<file path="config.mk">
export PLATFORM = ihp-sg13g2
export DESIGN_NAME = scaler_h_ctrl
export DESIGN_NICKNAME = d
export VERILOG_FILES = /design/src/rtl/scaler_h_ctrl.sv
export SDC_FILE = /design/constraint.sdc
export NUM_CORES = 1
export LEC_CHECK = 0
export ABC_AREA = 0
export BUFFER_PORTS_ARGS = -buffer_cell sg13g2_buf_2
export CAP_MARGIN = 10
export CORE_AREA = 18 18 175 178
export CTS_CLUSTER_DIAMETER = 120
export DETAILED_ROUTE_END_ITERATION = 7
export DIE_AREA = 0 0 193 196
export PLACE_DENSITY = 0.81
export REMOVE_ABC_BUFFERS = 1
export SYNTH_ARGS = -nofsm -noshare
export SYNTH_HDL_FRONTEND = slang
export SYNTH_SLANG_ARGS = --single-unit
</file>
<file path="constraint.sdc">
create_clock -name clk -period 1.11 [get_ports clk]
set_input_delay 0.111 -clock clk [delete_from_list [all_inputs] [get_ports clk]]
set_output_delay 0.111 -clock clk [all_outputs]
set_load 0.02 [all_outputs]
</file>
<file path="src/rtl/scaler_h_ctrl.sv">
// Frame-synchronous front-end for scaler_h: range-checked step register applied only in
// vertical blanking, whole-frame stream gating, and input geometry measurement.
module scaler_h_ctrl #(
    parameter logic [15:0] STEP       = 16'd4096,
    parameter logic [15:0] STEP_MIN   = 16'd1024,
    parameter logic [15:0] STEP_MAX   = 16'd16383,
    parameter int          DATA_WIDTH = 8,
    parameter int          CNT_WIDTH  = 16
) (
    input  logic                  clk,
    input  logic                  rst,
    input  logic [15:0]           cfg_step_i,
    input  logic                  cfg_wr_i,
    input  logic                  cfg_en_i,
    input  logic                  cfg_clr_i,
    input  logic [DATA_WIDTH-1:0] di_i,
    input  logic                  de_i,
    input  logic                  hs_i,
    input  logic                  vs_i,
    output logic [15:0]           scale_step_o,
    output logic [DATA_WIDTH-1:0] do_o,
    output logic                  de_o,
    output logic                  hs_o,
    output logic                  vs_o,
    output logic                  busy_o,
    output logic                  pend_o,
    output logic [CNT_WIDTH-1:0]  line_len_o,
    output logic [CNT_WIDTH-1:0]  frame_h_o,
    output logic [CNT_WIDTH-1:0]  frame_cnt_o,
    output logic                  err_step_o,
    output logic                  err_line_o
);

    typedef enum logic [1:0] {IDLE = 2'd0, WAIT_VS = 2'd1, RUN = 2'd2} state_t;

    localparam logic [CNT_WIDTH-1:0] CNT_ZERO = {CNT_WIDTH{1'b0}};
    localparam logic [CNT_WIDTH-1:0] CNT_ONE  = {{(CNT_WIDTH-1){1'b0}}, 1'b1};
    localparam logic [CNT_WIDTH-1:0] CNT_MAX  = {CNT_WIDTH{1'b1}};

    function automatic logic [CNT_WIDTH-1:0] sat_inc(input logic [CNT_WIDTH-1:0] v);
        return (v == CNT_MAX) ? v : v + CNT_ONE;
    endfunction

    state_t                  state_q, state_d;
    logic [15:0]             step_q, step_d, pend_val_q, pend_val_d;
    logic                    pend_q, pend_d, err_step_q, err_step_d, err_line_q, err_line_d;
    logic [DATA_WIDTH-1:0]   do_q, do_d;
    logic                    de_q, de_d, hs_q, hs_d, vs_q, vs_d, busy_q, busy_d;
    logic                    hs_prev_q, vs_prev_q, ref_vld_q, ref_vld_d;
    logic [CNT_WIDTH-1:0]    pix_q, pix_d, line_cnt_q, line_cnt_d, line_len_q, line_len_d;
    logic [CNT_WIDTH-1:0]    frame_h_q, frame_h_d, frame_cnt_q, frame_cnt_d, ref_len_q, ref_len_d;
    logic                    step_ok_s, apply_s, hs_rise_s, vs_rise_s, line_end_s, line_err_s;
    logic [CNT_WIDTH-1:0]    line_cnt_tmp_s;

    // Frame-gating state machine: enable changes only take effect in blanking
    always_comb begin
        state_d = state_q;
        case (state_q)
            IDLE:    if (cfg_en_i) state_d = WAIT_VS; else state_d = IDLE;
            WAIT_VS: if (!cfg_en_i) state_d = IDLE;
                     else if (vs_i) state_d = RUN;
                     else state_d = WAIT_VS;
            RUN:     if (vs_i && !cfg_en_i) state_d = IDLE; else state_d = RUN;
            default: state_d = IDLE;
        endcase
        busy_d = (state_d == RUN);
    end

    // Step configuration: the pending value moves to the scaler only during blanking
    always_comb begin
        step_ok_s  = (cfg_step_i >= STEP_MIN) && (cfg_step_i <= STEP_MAX);
        apply_s    = vs_i && pend_q;
        step_d     = step_q;
        pend_d     = pend_q;
        pend_val_d = pend_val_q;
        if (apply_s) begin
            step_d = pend_val_q;
            pend_d = 1'b0;
        end else begin
            step_d = step_q;
        end
        if (cfg_wr_i && step_ok_s) begin
            pend_val_d = cfg_step_i;
            pend_d     = 1'b1;
        end else begin
            pend_val_d = pend_val_q;
        end
        if (cfg_wr_i && !step_ok_s) err_step_d = 1'b1;
        else if (cfg_clr_i)         err_step_d = 1'b0;
        else                        err_step_d = err_step_q;
    end

    // Video gating: a one-cycle copy while running, idle levels otherwise
    always_comb begin
        do_d = do_q;
        de_d = 1'b0;
        hs_d = 1'b1;
        vs_d = 1'b1;
        if (state_q == RUN) begin
            do_d = di_i;
            de_d = de_i;
            hs_d = hs_i;
            vs_d = vs_i;
        end else begin
            do_d = do_q;
        end
    end

    // Geometry measurement and line-length consistency check
    always_comb begin
        hs_rise_s  = hs_i && !hs_prev_q;
        vs_rise_s  = vs_i && !vs_prev_q;
        line_end_s = hs_rise_s && (pix_q != CNT_ZERO);
        line_err_s = 1'b0;
        ref_len_d  = ref_len_q;
        ref_vld_d  = ref_vld_q;
        if (line_end_s)  pix_d = de_i ? CNT_ONE : CNT_ZERO;
        else if (de_i)   pix_d = sat_inc(pix_q);
        else             pix_d = pix_q;
        line_len_d     = line_end_s ? pix_q : line_len_q;
        line_cnt_tmp_s = line_end_s ? sat_inc(line_cnt_q) : line_cnt_q;
        if (line_end_s && !ref_vld_q) begin
            ref_len_d = pix_q;
            ref_vld_d = 1'b1;
        end else if (line_end_s && (pix_q != ref_len_q)) begin
            line_err_s = 1'b1;
        end else begin
            line_err_s = 1'b0;
        end
        // A line closing on the vs edge is already folded into line_cnt_tmp_s
        if (vs_rise_s) begin
            frame_h_d   = line_cnt_tmp_s;
            line_cnt_d  = CNT_ZERO;
            frame_cnt_d = (state_q == RUN) ? frame_cnt_q + CNT_ONE : frame_cnt_q;
            ref_vld_d   = 1'b0;
        end else begin
            frame_h_d   = frame_h_q;
            line_cnt_d  = line_cnt_tmp_s;
            frame_cnt_d = frame_cnt_q;
        end
        if (line_err_s)     err_line_d = 1'b1;
        else if (cfg_clr_i) err_line_d = 1'b0;
        else                err_line_d = err_line_q;
    end

    // State and output registers
    always_ff @(posedge clk or negedge rst) begin
        if (!rst) begin
            state_q     <= IDLE;
            step_q      <= STEP;
            pend_val_q  <= STEP;
            pend_q      <= 1'b0;
            err_step_q  <= 1'b0;
            err_line_q  <= 1'b0;
            do_q        <= {DATA_WIDTH{1'b0}};
            de_q        <= 1'b0;
            hs_q        <= 1'b1;
            vs_q        <= 1'b1;
            busy_q      <= 1'b0;
            hs_prev_q   <= 1'b1;
            vs_prev_q   <= 1'b1;
            ref_vld_q   <= 1'b0;
            ref_len_q   <= CNT_ZERO;
            pix_q       <= CNT_ZERO;
            line_cnt_q  <= CNT_ZERO;
            line_len_q  <= CNT_ZERO;
            frame_h_q   <= CNT_ZERO;
            frame_cnt_q <= CNT_ZERO;
        end else begin
            state_q     <= state_d;
            step_q      <= step_d;
            pend_val_q  <= pend_val_d;
            pend_q      <= pend_d;
            err_step_q  <= err_step_d;
            err_line_q  <= err_line_d;
            do_q        <= do_d;
            de_q        <= de_d;
            hs_q        <= hs_d;
            vs_q        <= vs_d;
            busy_q      <= busy_d;
            hs_prev_q   <= hs_i;
            vs_prev_q   <= vs_i;
            ref_vld_q   <= ref_vld_d;
            ref_len_q   <= ref_len_d;
            pix_q       <= pix_d;
            line_cnt_q  <= line_cnt_d;
            line_len_q  <= line_len_d;
            frame_h_q   <= frame_h_d;
            frame_cnt_q <= frame_cnt_d;
        end
    end

    assign scale_step_o = step_q;
    assign do_o         = do_q;
    assign de_o         = de_q;
    assign hs_o         = hs_q;
    assign vs_o         = vs_q;
    assign busy_o       = busy_q;
    assign pend_o       = pend_q;
    assign line_len_o   = line_len_q;
    assign frame_h_o    = frame_h_q;
    assign frame_cnt_o  = frame_cnt_q;
    assign err_step_o   = err_step_q;
    assign err_line_o   = err_line_q;

endmodule

</file>
==> impl_metrics.ini, run 1 <==
[floorplan]
ios = 111
die_x_um = 193
die_area_um2 = 37800
num_rows = 42
nWellTaps = 0
core_area_um2 = 24800
start_util_pct = 49.8
die_h_um = 196

[placed_design]
dp.final_hpwl_mm = 18.4
placed_cells = 791
dpl_worst_slack_ps = -133
port_buffers = 110
place_congestion = 0.492

[hold_path]
hold_class = in -> reg

[sta]
rsz0062_at_grt = yes
drv_slew = 0
finClkSkew_ps = 26.1
period_needed_ps = 1340
hold_viol = 0
slew_headroom_pct = 89.1
setup_ws_ps = -235
tightest_slew_ps = 273
holdWs_ps = 31.6
drv_fanout = 1
final-setup-viol-count = 84
finalCritPeriodShare_pct = 121
max_freq_mhz = 743

[logic_synthesis]
ys.flop_type = dfrbpq_1
ys_seq_elements = 147
ys_seq_area_share_pct = 58.2
yosysMostFrequentCell = dfrbpq_1
synthTopCellsByArea = dfrbpq_1 (58%), mux2_1 (11%), o21ai_1 (2.6%), xor2_1 (2.5%), nor2_1 (2.1%)
synth_area_um2 = 12400
ys_types = 30
yosysTopAreaCellShare_pct = 58.2
syn_area_per_cell_um2 = 21.2
yosys.area.top_type = dfrbpq_1
syn_inst = 583
synthTopCellsByCount = dfrbpq_1 (147), mux2_1 (73), nor2_1 (35), o21ai_1 (35), nand2_1 (32)
yosysWarnings = 1

[cells_and_area]
area_delta_synth_final_pct = 35.1
drive_gt1_share_pct = 32.4
filler_cell_count = 998
multiInputGateArea_um2 = 4640
fin_cells = 913
seq_area_um2 = 7220
num_antenna_cells = 0
final_nets = 934

[setup_path]
crit_path_max_fanout = 8
required_ps = 1370
critPathCaptureType = register
startpoint_type = register
crit_arrival_ps = 1600
crit_type = reg -> reg

[global_route]
grt_usage_pct = 9.82
grt_overflow = 0
grt_max_degree = 17
antenna_found_initial = 0
grt_pass1_wl_mm = 42.8
grt_pass1_vias = 5836

[flow_run]
cap_violations = 0

[cts]
cts_tree = done
clk_pin_slew_worst_paths_ps = 30
numCtsBuffers = 49
clockRootBuffer = buf_8
ctsLongestPathBuffers = 3
cts.sinks = 147
cts-htree-levels = 5
clock_latency_ps = 380

[run_status]
status = complete, but fails checks
violations = fanout limit, setup timing

[drt]
ant_nets = 0
vias_per_cell = 6.43
drt_iter0_drc = 336
routedWlPerCell_um = 31.6
wirelength_mm = 28.8
vias = 5871
drc_errors = 0
drtPass1Iterations = 4

[pwr]
peakVddDrop_mv = 17.3
p_leak_nw = 679
powerDensity_nw_per_um2 = 1020
layout by cell type, fill, tap and decap left out, drive strengths merged:
master / synthesis / layout
a21o: 2 / 2
a21oi: 23 / 23
a221oi: 3 / 3
and2: 16 / 16
and3: 13 / 13
and4: 7 / 7
buf: 48 / 338
dfrbpq: 147 / 147
dlygate4sd3: 0 / 27
inv: 23 / 36
mux2: 73 / 73
nand2: 33 / 33
nand2b: 5 / 5
nand3: 20 / 20
nand4: 15 / 15
nor2: 35 / 35
nor2b: 4 / 4
nor3: 25 / 25
nor4: 20 / 20
o21ai: 35 / 35
xnor2: 15 / 15
xor2: 21 / 21
repair_timing:
action                                  in CTS  in global routing
pin swaps                                   34                 39
hold endpoints to repair                    27                  0
gates resized for setup                     66                 35
hold buffers                                27                  0
endpoints found under the setup margin      85                 89
setup buffers                               18                 18
final timing paths:
path | start | endpoint | slack [ps] | cells after the start
max | pix_q[2] | ref_len_q[8] | -230 | 8
min | vs_i | pend_o | 30 | 3
min reg2reg | pend_val_q[14] | pend_val_q[14] | 280 | 1
max in group asynchronous | rst | frame_cnt_o[15] | 640 | 3
min in group asynchronous | rst | scale_step_o[14] | 90 | 2
max reg2reg | pix_q[2] | ref_len_q[8] | -230 | 8
cell type report:
cell class	count	share of cell area (%)
clock buffers	49	9.00
clock inverters	13	0.423
inverters	23	0.749
multi-input cells	365	27.8
flip-flops and latches	147	43.2
repair buffers	316	18.8
power by group:
part | total, mW | switching [mW] | internal (mW)
clock network | 6.22 | 1.91 | 4.31
registers | 8.50 | 0.312 | 8.19
logic | 2.37 | 1.22 | 1.15
total | 17.1 | 3.44 | 13.6
critical path: stages (launching register included):
cell,delay (ps)
dfrbpq_2,200
nor4_2,220
nand4_1,180
buf_4,150
buf_1,80
nand2_2,90
nor2_2,90
buf_4,110
mux2_1,140
per-layer routing:
metal	up-vias	GRT usage (%)	part of all wire [%]	wire, µm
Metal1	2801	-	-	-
Metal2	2815	26.2	54	15700
Metal3	255	14.0	40	11500
Metal4	0	0.346	5.8	1660
Metal5	-	0	0	0
flip-flops by register name, summed over array words and instances, names as in the netlist, 8 cells and up:
signal,count
pix_q,16
line_len_o,16
ref_len_q,16
frame_cnt_o,16
do_o,8
pend_val_q,16
frame_h_o,16
scale_step_o,16
line_cnt_q,16
kinds of logic after synthesis:
family	after synthesis	synth area share, %
multiplexers	73	10.7
flip-flops	147	58.2
XOR/XNOR	36	4.23
AND/OR/NAND/NOR	193	15.1
buffers and inverters	71	6.91
AO/OA/AOI/OAI	63	4.81
through the flow:
step / TNS, ps / util [%] / area (µm²) / power [mW]
after floorplan: -64660 / - / 11600 / 9.51
after global placement: -2790 / 55.8 / 13900 / 10.4
after detailed placement: -6730 / 55.8 / 13900 / 10.5
after CTS: -4910 / 66.1 / 16400 / 16.9
after global routing: -19870 / 67.3 / 16700 / 17.6
final: -13190 / 67.3 / 16700 / 17.1
(Power assumes the default switching activity.)
==> run 2: changes to the inputs <==
- CORE_AREA: 18 18 175 178 -> 18 18 167 170
- DIE_AREA: 0 0 193 196 -> 0 0 185 188
- PLACE_DENSITY: 0.81 -> 0.85
- clock period: 1.11 -> 1.5 ns (I/O delays scaled with it)
==> run 2 against run 1 <==
Against the previous run:
- the run ends with fanout limit unresolved
- utilization grew 3.3 points
- sequential power decreased by 26%
- final cell count down 9.3%
- die area down 8.1%
- sequential cell count stayed put
- largest power group unchanged
==> impl_metrics.ini, run 2 (synthesized netlist as in run 1, its figures left out) <==
[pwr]
power_frac_clock_pct = 37.1
switchingPower_mw = 2.45
switching_share_pct = 19.8
powerDensity_nw_per_um2 = 801
peakVddDrop_mv = 10.3
p_leak_nw = 544
comb_power_share_pct = 12.0
seqPwrFrac_pct = 50.9
p_int_mw = 9.92

[placed_design]
dpl_worst_slack_ps = 11.3
port_buffers = 110
dp.final_hpwl_mm = 17.9
place_congestion = 0.499
place_area_um2 = 13300

[drt]
drt_iter0_drc = 433
vias = 5381
wirelength_mm = 26.0
vias_per_cell = 6.50
drc_errors = 0
routedWlPerCell_um = 31.4
drtPass1Iterations = 4
ant_nets = 0

[global_route]
grt_usage_pct = 10.1
grt_pass1_vias = 5493
antenna_found_initial = 0
grt_pass1_wl_mm = 40.3
grt_max_degree = 17
grt_overflow = 0

[cells_and_area]
filler_cell_count = 871
drive_gt1_share_pct = 22.5
num_antenna_cells = 0
final_common_cell = dfrbpq_1
final_util_pct = 70.6
area_delta_synth_final_pct = 24.8
final_nets = 849
final_area_um2 = 15400
layout_common_cells = dfrbpq_1 (147), buf_2 (119), buf_1 (77)

[sta]
max_freq_mhz = 691
setup_ws_ps = 52.9
drv_slew = 0
drv_fanout = 1
finClkSkew_ps = 5.64
slew_headroom_pct = 87.4
tightest_slew_ps = 316
finalCritPeriodShare_pct = 96.5
rsz0062_at_grt = yes
hold_viol = 0
final-setup-viol-count = 0
period_needed_ps = 1450

[run_status]
violations = fanout limit
status = complete, but fails checks

[setup_path]
slowest_stage = nand4_1
crit_arrival_ps = 1690
path_cells = buf_1 > nand4_1 > nor3_2 > buf_1 > nand4_1 > xor2_1 > nor2_1
critPathCaptureType = register
cp_num_cells = 7
crit_path_max_fanout = 7
startpoint_type = register
cpLargestDelayFamily = simple AND/OR/NAND/NOR gates
crit_type = reg -> reg
cp_slowest_stage_delay_ps = 250
worst-path-buf-inv = 2
r2r_cells = 7
required_ps = 1750

[floorplan]
die_x_um = 185
die_h_um = 188
core_area_um2 = 21900
die_area_um2 = 34800
start_util_pct = 56.6
nWellTaps = 0
num_rows = 39
ios = 111

[cts]
clock_latency_ps = 370
numCtsBuffers = 49
cts_tree = done
cts.sinks = 147
cts-htree-levels = 5
clk_pin_slew_worst_paths_ps = 30
clockRootBuffer = buf_8
ctsLongestPathBuffers = 3

[hold_path]
hold_class = in -> reg
min_path_cells = 3

[flow_run]
cap_violations = 0
## run 2: changes by cell type in the layout (fill, tap and decap cells not counted), moves of 13 or more
cell / delta
nor3_2: -18
nor3_1: +18
buf_1: -39
buf_4: -13
buf_2: -23
## run 2: worst paths after layout
check / startpoint / endpoint / slack, ps
worst max register to register: pix_q[1] / pix_q[10] / 50
max in group asynchronous: rst / pend_val_q[15] / 860
worst max-delay path: pix_q[1] / pix_q[10] / 50
min in group asynchronous: rst / line_len_o[4] / 140
worst min-delay path: cfg_step_i[14] / err_step_o / 80
worst min register to register: frame_h_o[15] / frame_h_o[15] / 280
## run 2: layout make-up
| cell class | instances | area [µm²] | area share [%] |
|---|---|---|---|
| clock inverter | 13 | 70.8 | 0.458 |
| clock buffer | 49 | 1500 | 9.74 |
| inverter | 23 | 125 | 0.811 |
| sequential | 147 | 7200 | 46.7 |
| timing repair buffer | 231 | 2220 | 14.4 |
| multi-input combinational | 365 | 4310 | 27.9 |
## run 2: repair_timing
| action | 4_1_cts | 5_1_grt |
|---|---|---|
| hold buffers | 28 | 0 |
| pin swaps | 1 | 5 |
| endpoints found under the hold margin | 30 | 0 |
| setup endpoints to repair | 1 | 19 |
| gates resized for setup | 0 | 2 |
| setup buffers | 3 | 9 |
## run 2: worst register-to-register path: stages (launching register included)
cell	delay, ps
dfrbpq_1	190
buf_1	170
nand4_1	250
nor3_2	240
buf_1	140
nand4_1	140
xor2_1	140
nor2_1	60
## run 2: through the flow
step,hold slack (ps),TNS [ps],std cells,total power [mW]
6_report,76.8,0,828,12.4
5_1_grt,53.1,-7.71,828,12.7
4_1_cts,13.5,0,819,12.4
3_5_place_dp,278,0,726,7.72
2_1_floorplan,208,-31030,535,7.04
3_3_place_gp,263,0,726,7.64
## run 2: metal layers
metal   wire length [µm]  global-route usage [%]
Metal5                 0                       0
Metal2             14600                    27.1
Metal4              1160                   0.629
Metal3             10200                    14.0
## run 2: power groups by stage
| stage | clock network, mW | registers [mW] | logic, mW |
|---|---|---|---|
| floorplan | 0 | 6.49 | 0.544 |
| global placement | 0 | 6.29 | 1.35 |
| detailed placement | 0 | 6.32 | 1.40 |
| CTS | 4.58 | 6.29 | 1.48 |
| global route | 4.81 | 6.34 | 1.60 |
| finish | 4.58 | 6.30 | 1.49 |
==> run 3: changes to the inputs <==
- GPL_TIMING_DRIVEN: not set -> 0
- RECOVER_POWER: not set -> 25
- SLEW_MARGIN: not set -> 20
==> run 3 against run 2 <==
Against the previous run:
- the flow still finishes with violations (fanout limit)
- global-route usage is 0.14 points lower
- via count increased by 0.46%
- cell area is 0.13% higher
- wire length grew 0.31%
- die area is the same
- critical path depth up 3
==> impl_metrics.ini, run 3 (synthesized netlist as in run 1, its figures left out) <==
[cells_and_area]
layout_common_cells = dfrbpq_1 (138), buf_2 (109), mux2_1 (73)
drive_gt1_share_pct = 23.7
final_common_cell = dfrbpq_1
area_delta_synth_final_pct = 25.0
num_antenna_cells = 0
final_nets = 840
filler_cell_count = 874
final_area_um2 = 15500

[setup_path]
slowest_stage = dfrbpq_1
path_cells = nor4_2 > nand4_1 > buf_4 > buf_8 > nand2_2 > buf_8 > nor2_2 > buf_8 > buf_1 > mux2_1
crit_arrival_ps = 1660
critPathCaptureType = register
ff2ff_setup_slack_ps = 70
required_ps = 1740
r2r_start = pix_q[2]
worst-path-buf-inv = 5
cp_num_cells = 10
crit_type = reg -> reg
r2r_cells = 10
cpLargestDelayFamily = buffers and inverters
critPathMostFrequentCell = buf_8
startpoint = pix_q[2]
cp-endpoint = ref_len_q[6]
rr_endpoint = ref_len_q[6]
cp_slowest_stage_delay_ps = 240
startpoint_type = register
crit_path_max_fanout = 8

[global_route]
grt_max_degree = 17
grt_usage_pct = 9.95
antenna_found_initial = 0
grt_overflow = 0
grt_pass1_vias = 5341
grt_pass1_wl_mm = 39.7

[sta]
slew_headroom_pct = 87.4
holdWs_ps = 106
max_freq_mhz = 702
drv_fanout = 1
hold_viol = 0
finClkSkew_ps = 7.25
final-setup-viol-count = 0
finalCritPeriodShare_pct = 95.0
tightest_slew_ps = 315
period_needed_ps = 1430
drv_slew = 0

[pwr]
p_leak_nw = 546
peakVddDrop_mv = 9.22
powerDensity_nw_per_um2 = 807

[cts]
clockRootBuffer = buf_8
clk_pin_slew_worst_paths_ps = 30
numCtsBuffers = 49
cts.sinks = 147
ctsLongestPathBuffers = 3
clock_latency_ps = 360
cts-htree-levels = 5
cts_tree = done

[placed_design]
dp.final_hpwl_mm = 17.1
place_congestion = 0.501
place_area_um2 = 13100
port_buffers = 110

[floorplan]
num_rows = 39
die_h_um = 188
die_x_um = 185
start_util_pct = 56.6
core_area_um2 = 21900
die_area_um2 = 34800
nWellTaps = 0
ios = 111

[hold_path]
hold_class = in -> reg
min_path_cells = 3

[drt]
ant_nets = 0
drtPass1Iterations = 5
drt_iter0_drc = 406
drc_errors = 0
wirelength_mm = 26.1
metal2_length_mm = 14.9
wl_metal3_mm = 10.2
vias_per_cell = 6.60
routedWlPerCell_um = 31.8
metal4_length_um = 965
vias = 5406

[flow_run]
cap_violations = 0

[run_status]
status = complete, but fails checks
violations = fanout limit
==> run 3: cell types whose count changed in the layout (fill, tap and decap cells not counted) <==
| cell | previous run | this run |
|---|---|---|
| nor2_2 | 0 | 1 |
| dfrbpq_1 | 147 | 138 |
| dfrbpq_2 | 0 | 9 |
| buf_4 | 4 | 6 |
| and4_1 | 7 | 5 |
| buf_2 | 119 | 109 |
| buf_8 | 36 | 40 |
| buf_1 | 77 | 72 |
| and4_2 | 0 | 2 |
| nor2_1 | 35 | 34 |
==> run 3: area by class of cell <==
cell class / count / area [µm²] / share of cell area [%]
flip-flops and latches: 147 / 7220 / 46.7
multi-input cells: 365 / 4320 / 27.9
repair buffers: 222 / 2220 / 14.4
clock buffers: 49 / 1500 / 9.73
inverters: 23 / 125 / 0.810
clock inverters: 13 / 70.8 / 0.458
==> run 3: per-stage QoR <==
step	TNS (ps)	power, mW	setup WS (ps)	util [%]	instances
2_1_floorplan	-31030	7.04	-821	-	535
3_3_place_gp	-164380	7.58	-1610	57.8	645
3_5_place_dp	-28000	7.68	-980	59.9	710
4_1_cts	0	12.4	7.22	69.9	801
5_1_grt	-13.0	12.8	-9.21	70.7	819
6_report	0	12.5	74.6	70.7	819
==> run 3: layer usage <==
layer   vias to the layer above  share of wire [%]  global-route usage (%)
Metal5                        -                  0                       0
Metal4                        0                3.7                  0.0377
Metal3                      186                 39                    13.9
Metal2                     2618                 57                    27.2
Metal1                     2602                  -                       -
==> run 3: worst min-delay path by stage <==
stage,to,startpoint,slack (ps)
global route,err_step_o,cfg_step_i[14],100
detailed placement,pend_val_q[14],pend_val_q[14],270
finish,err_step_o,cfg_step_i[14],110
floorplan,hs_prev_q,hs_i,210
CTS,err_step_o,cfg_step_i[14],20
global placement,pend_val_q[14],pend_val_q[14],260
==> run 3: timing repair <==
item | in CTS | in global routing
hold buffers | 28 | 0
endpoints found under the setup margin | 85 | 44
pin swaps | 4 | 4
gates resized for setup | 30 | 12
setup buffers | 4 | 19
endpoints found under the hold margin | 31 | 0
==> run 3: tightest hold or removal path: cells and delay by family <==
kind            cells  cell delay, ps
simple gates        1              60
buf+inv             1              50
compound gates      1             140
==> run 3: report_power, final <==
group / switching [mW] / total, mW / internal [mW]
Sequential: 0.272 / 6.33 / 6.06
Combinational: 0.794 / 1.53 / 0.735
Clock: 1.43 / 4.62 / 3.18
Total: 2.50 / 12.5 / 9.98
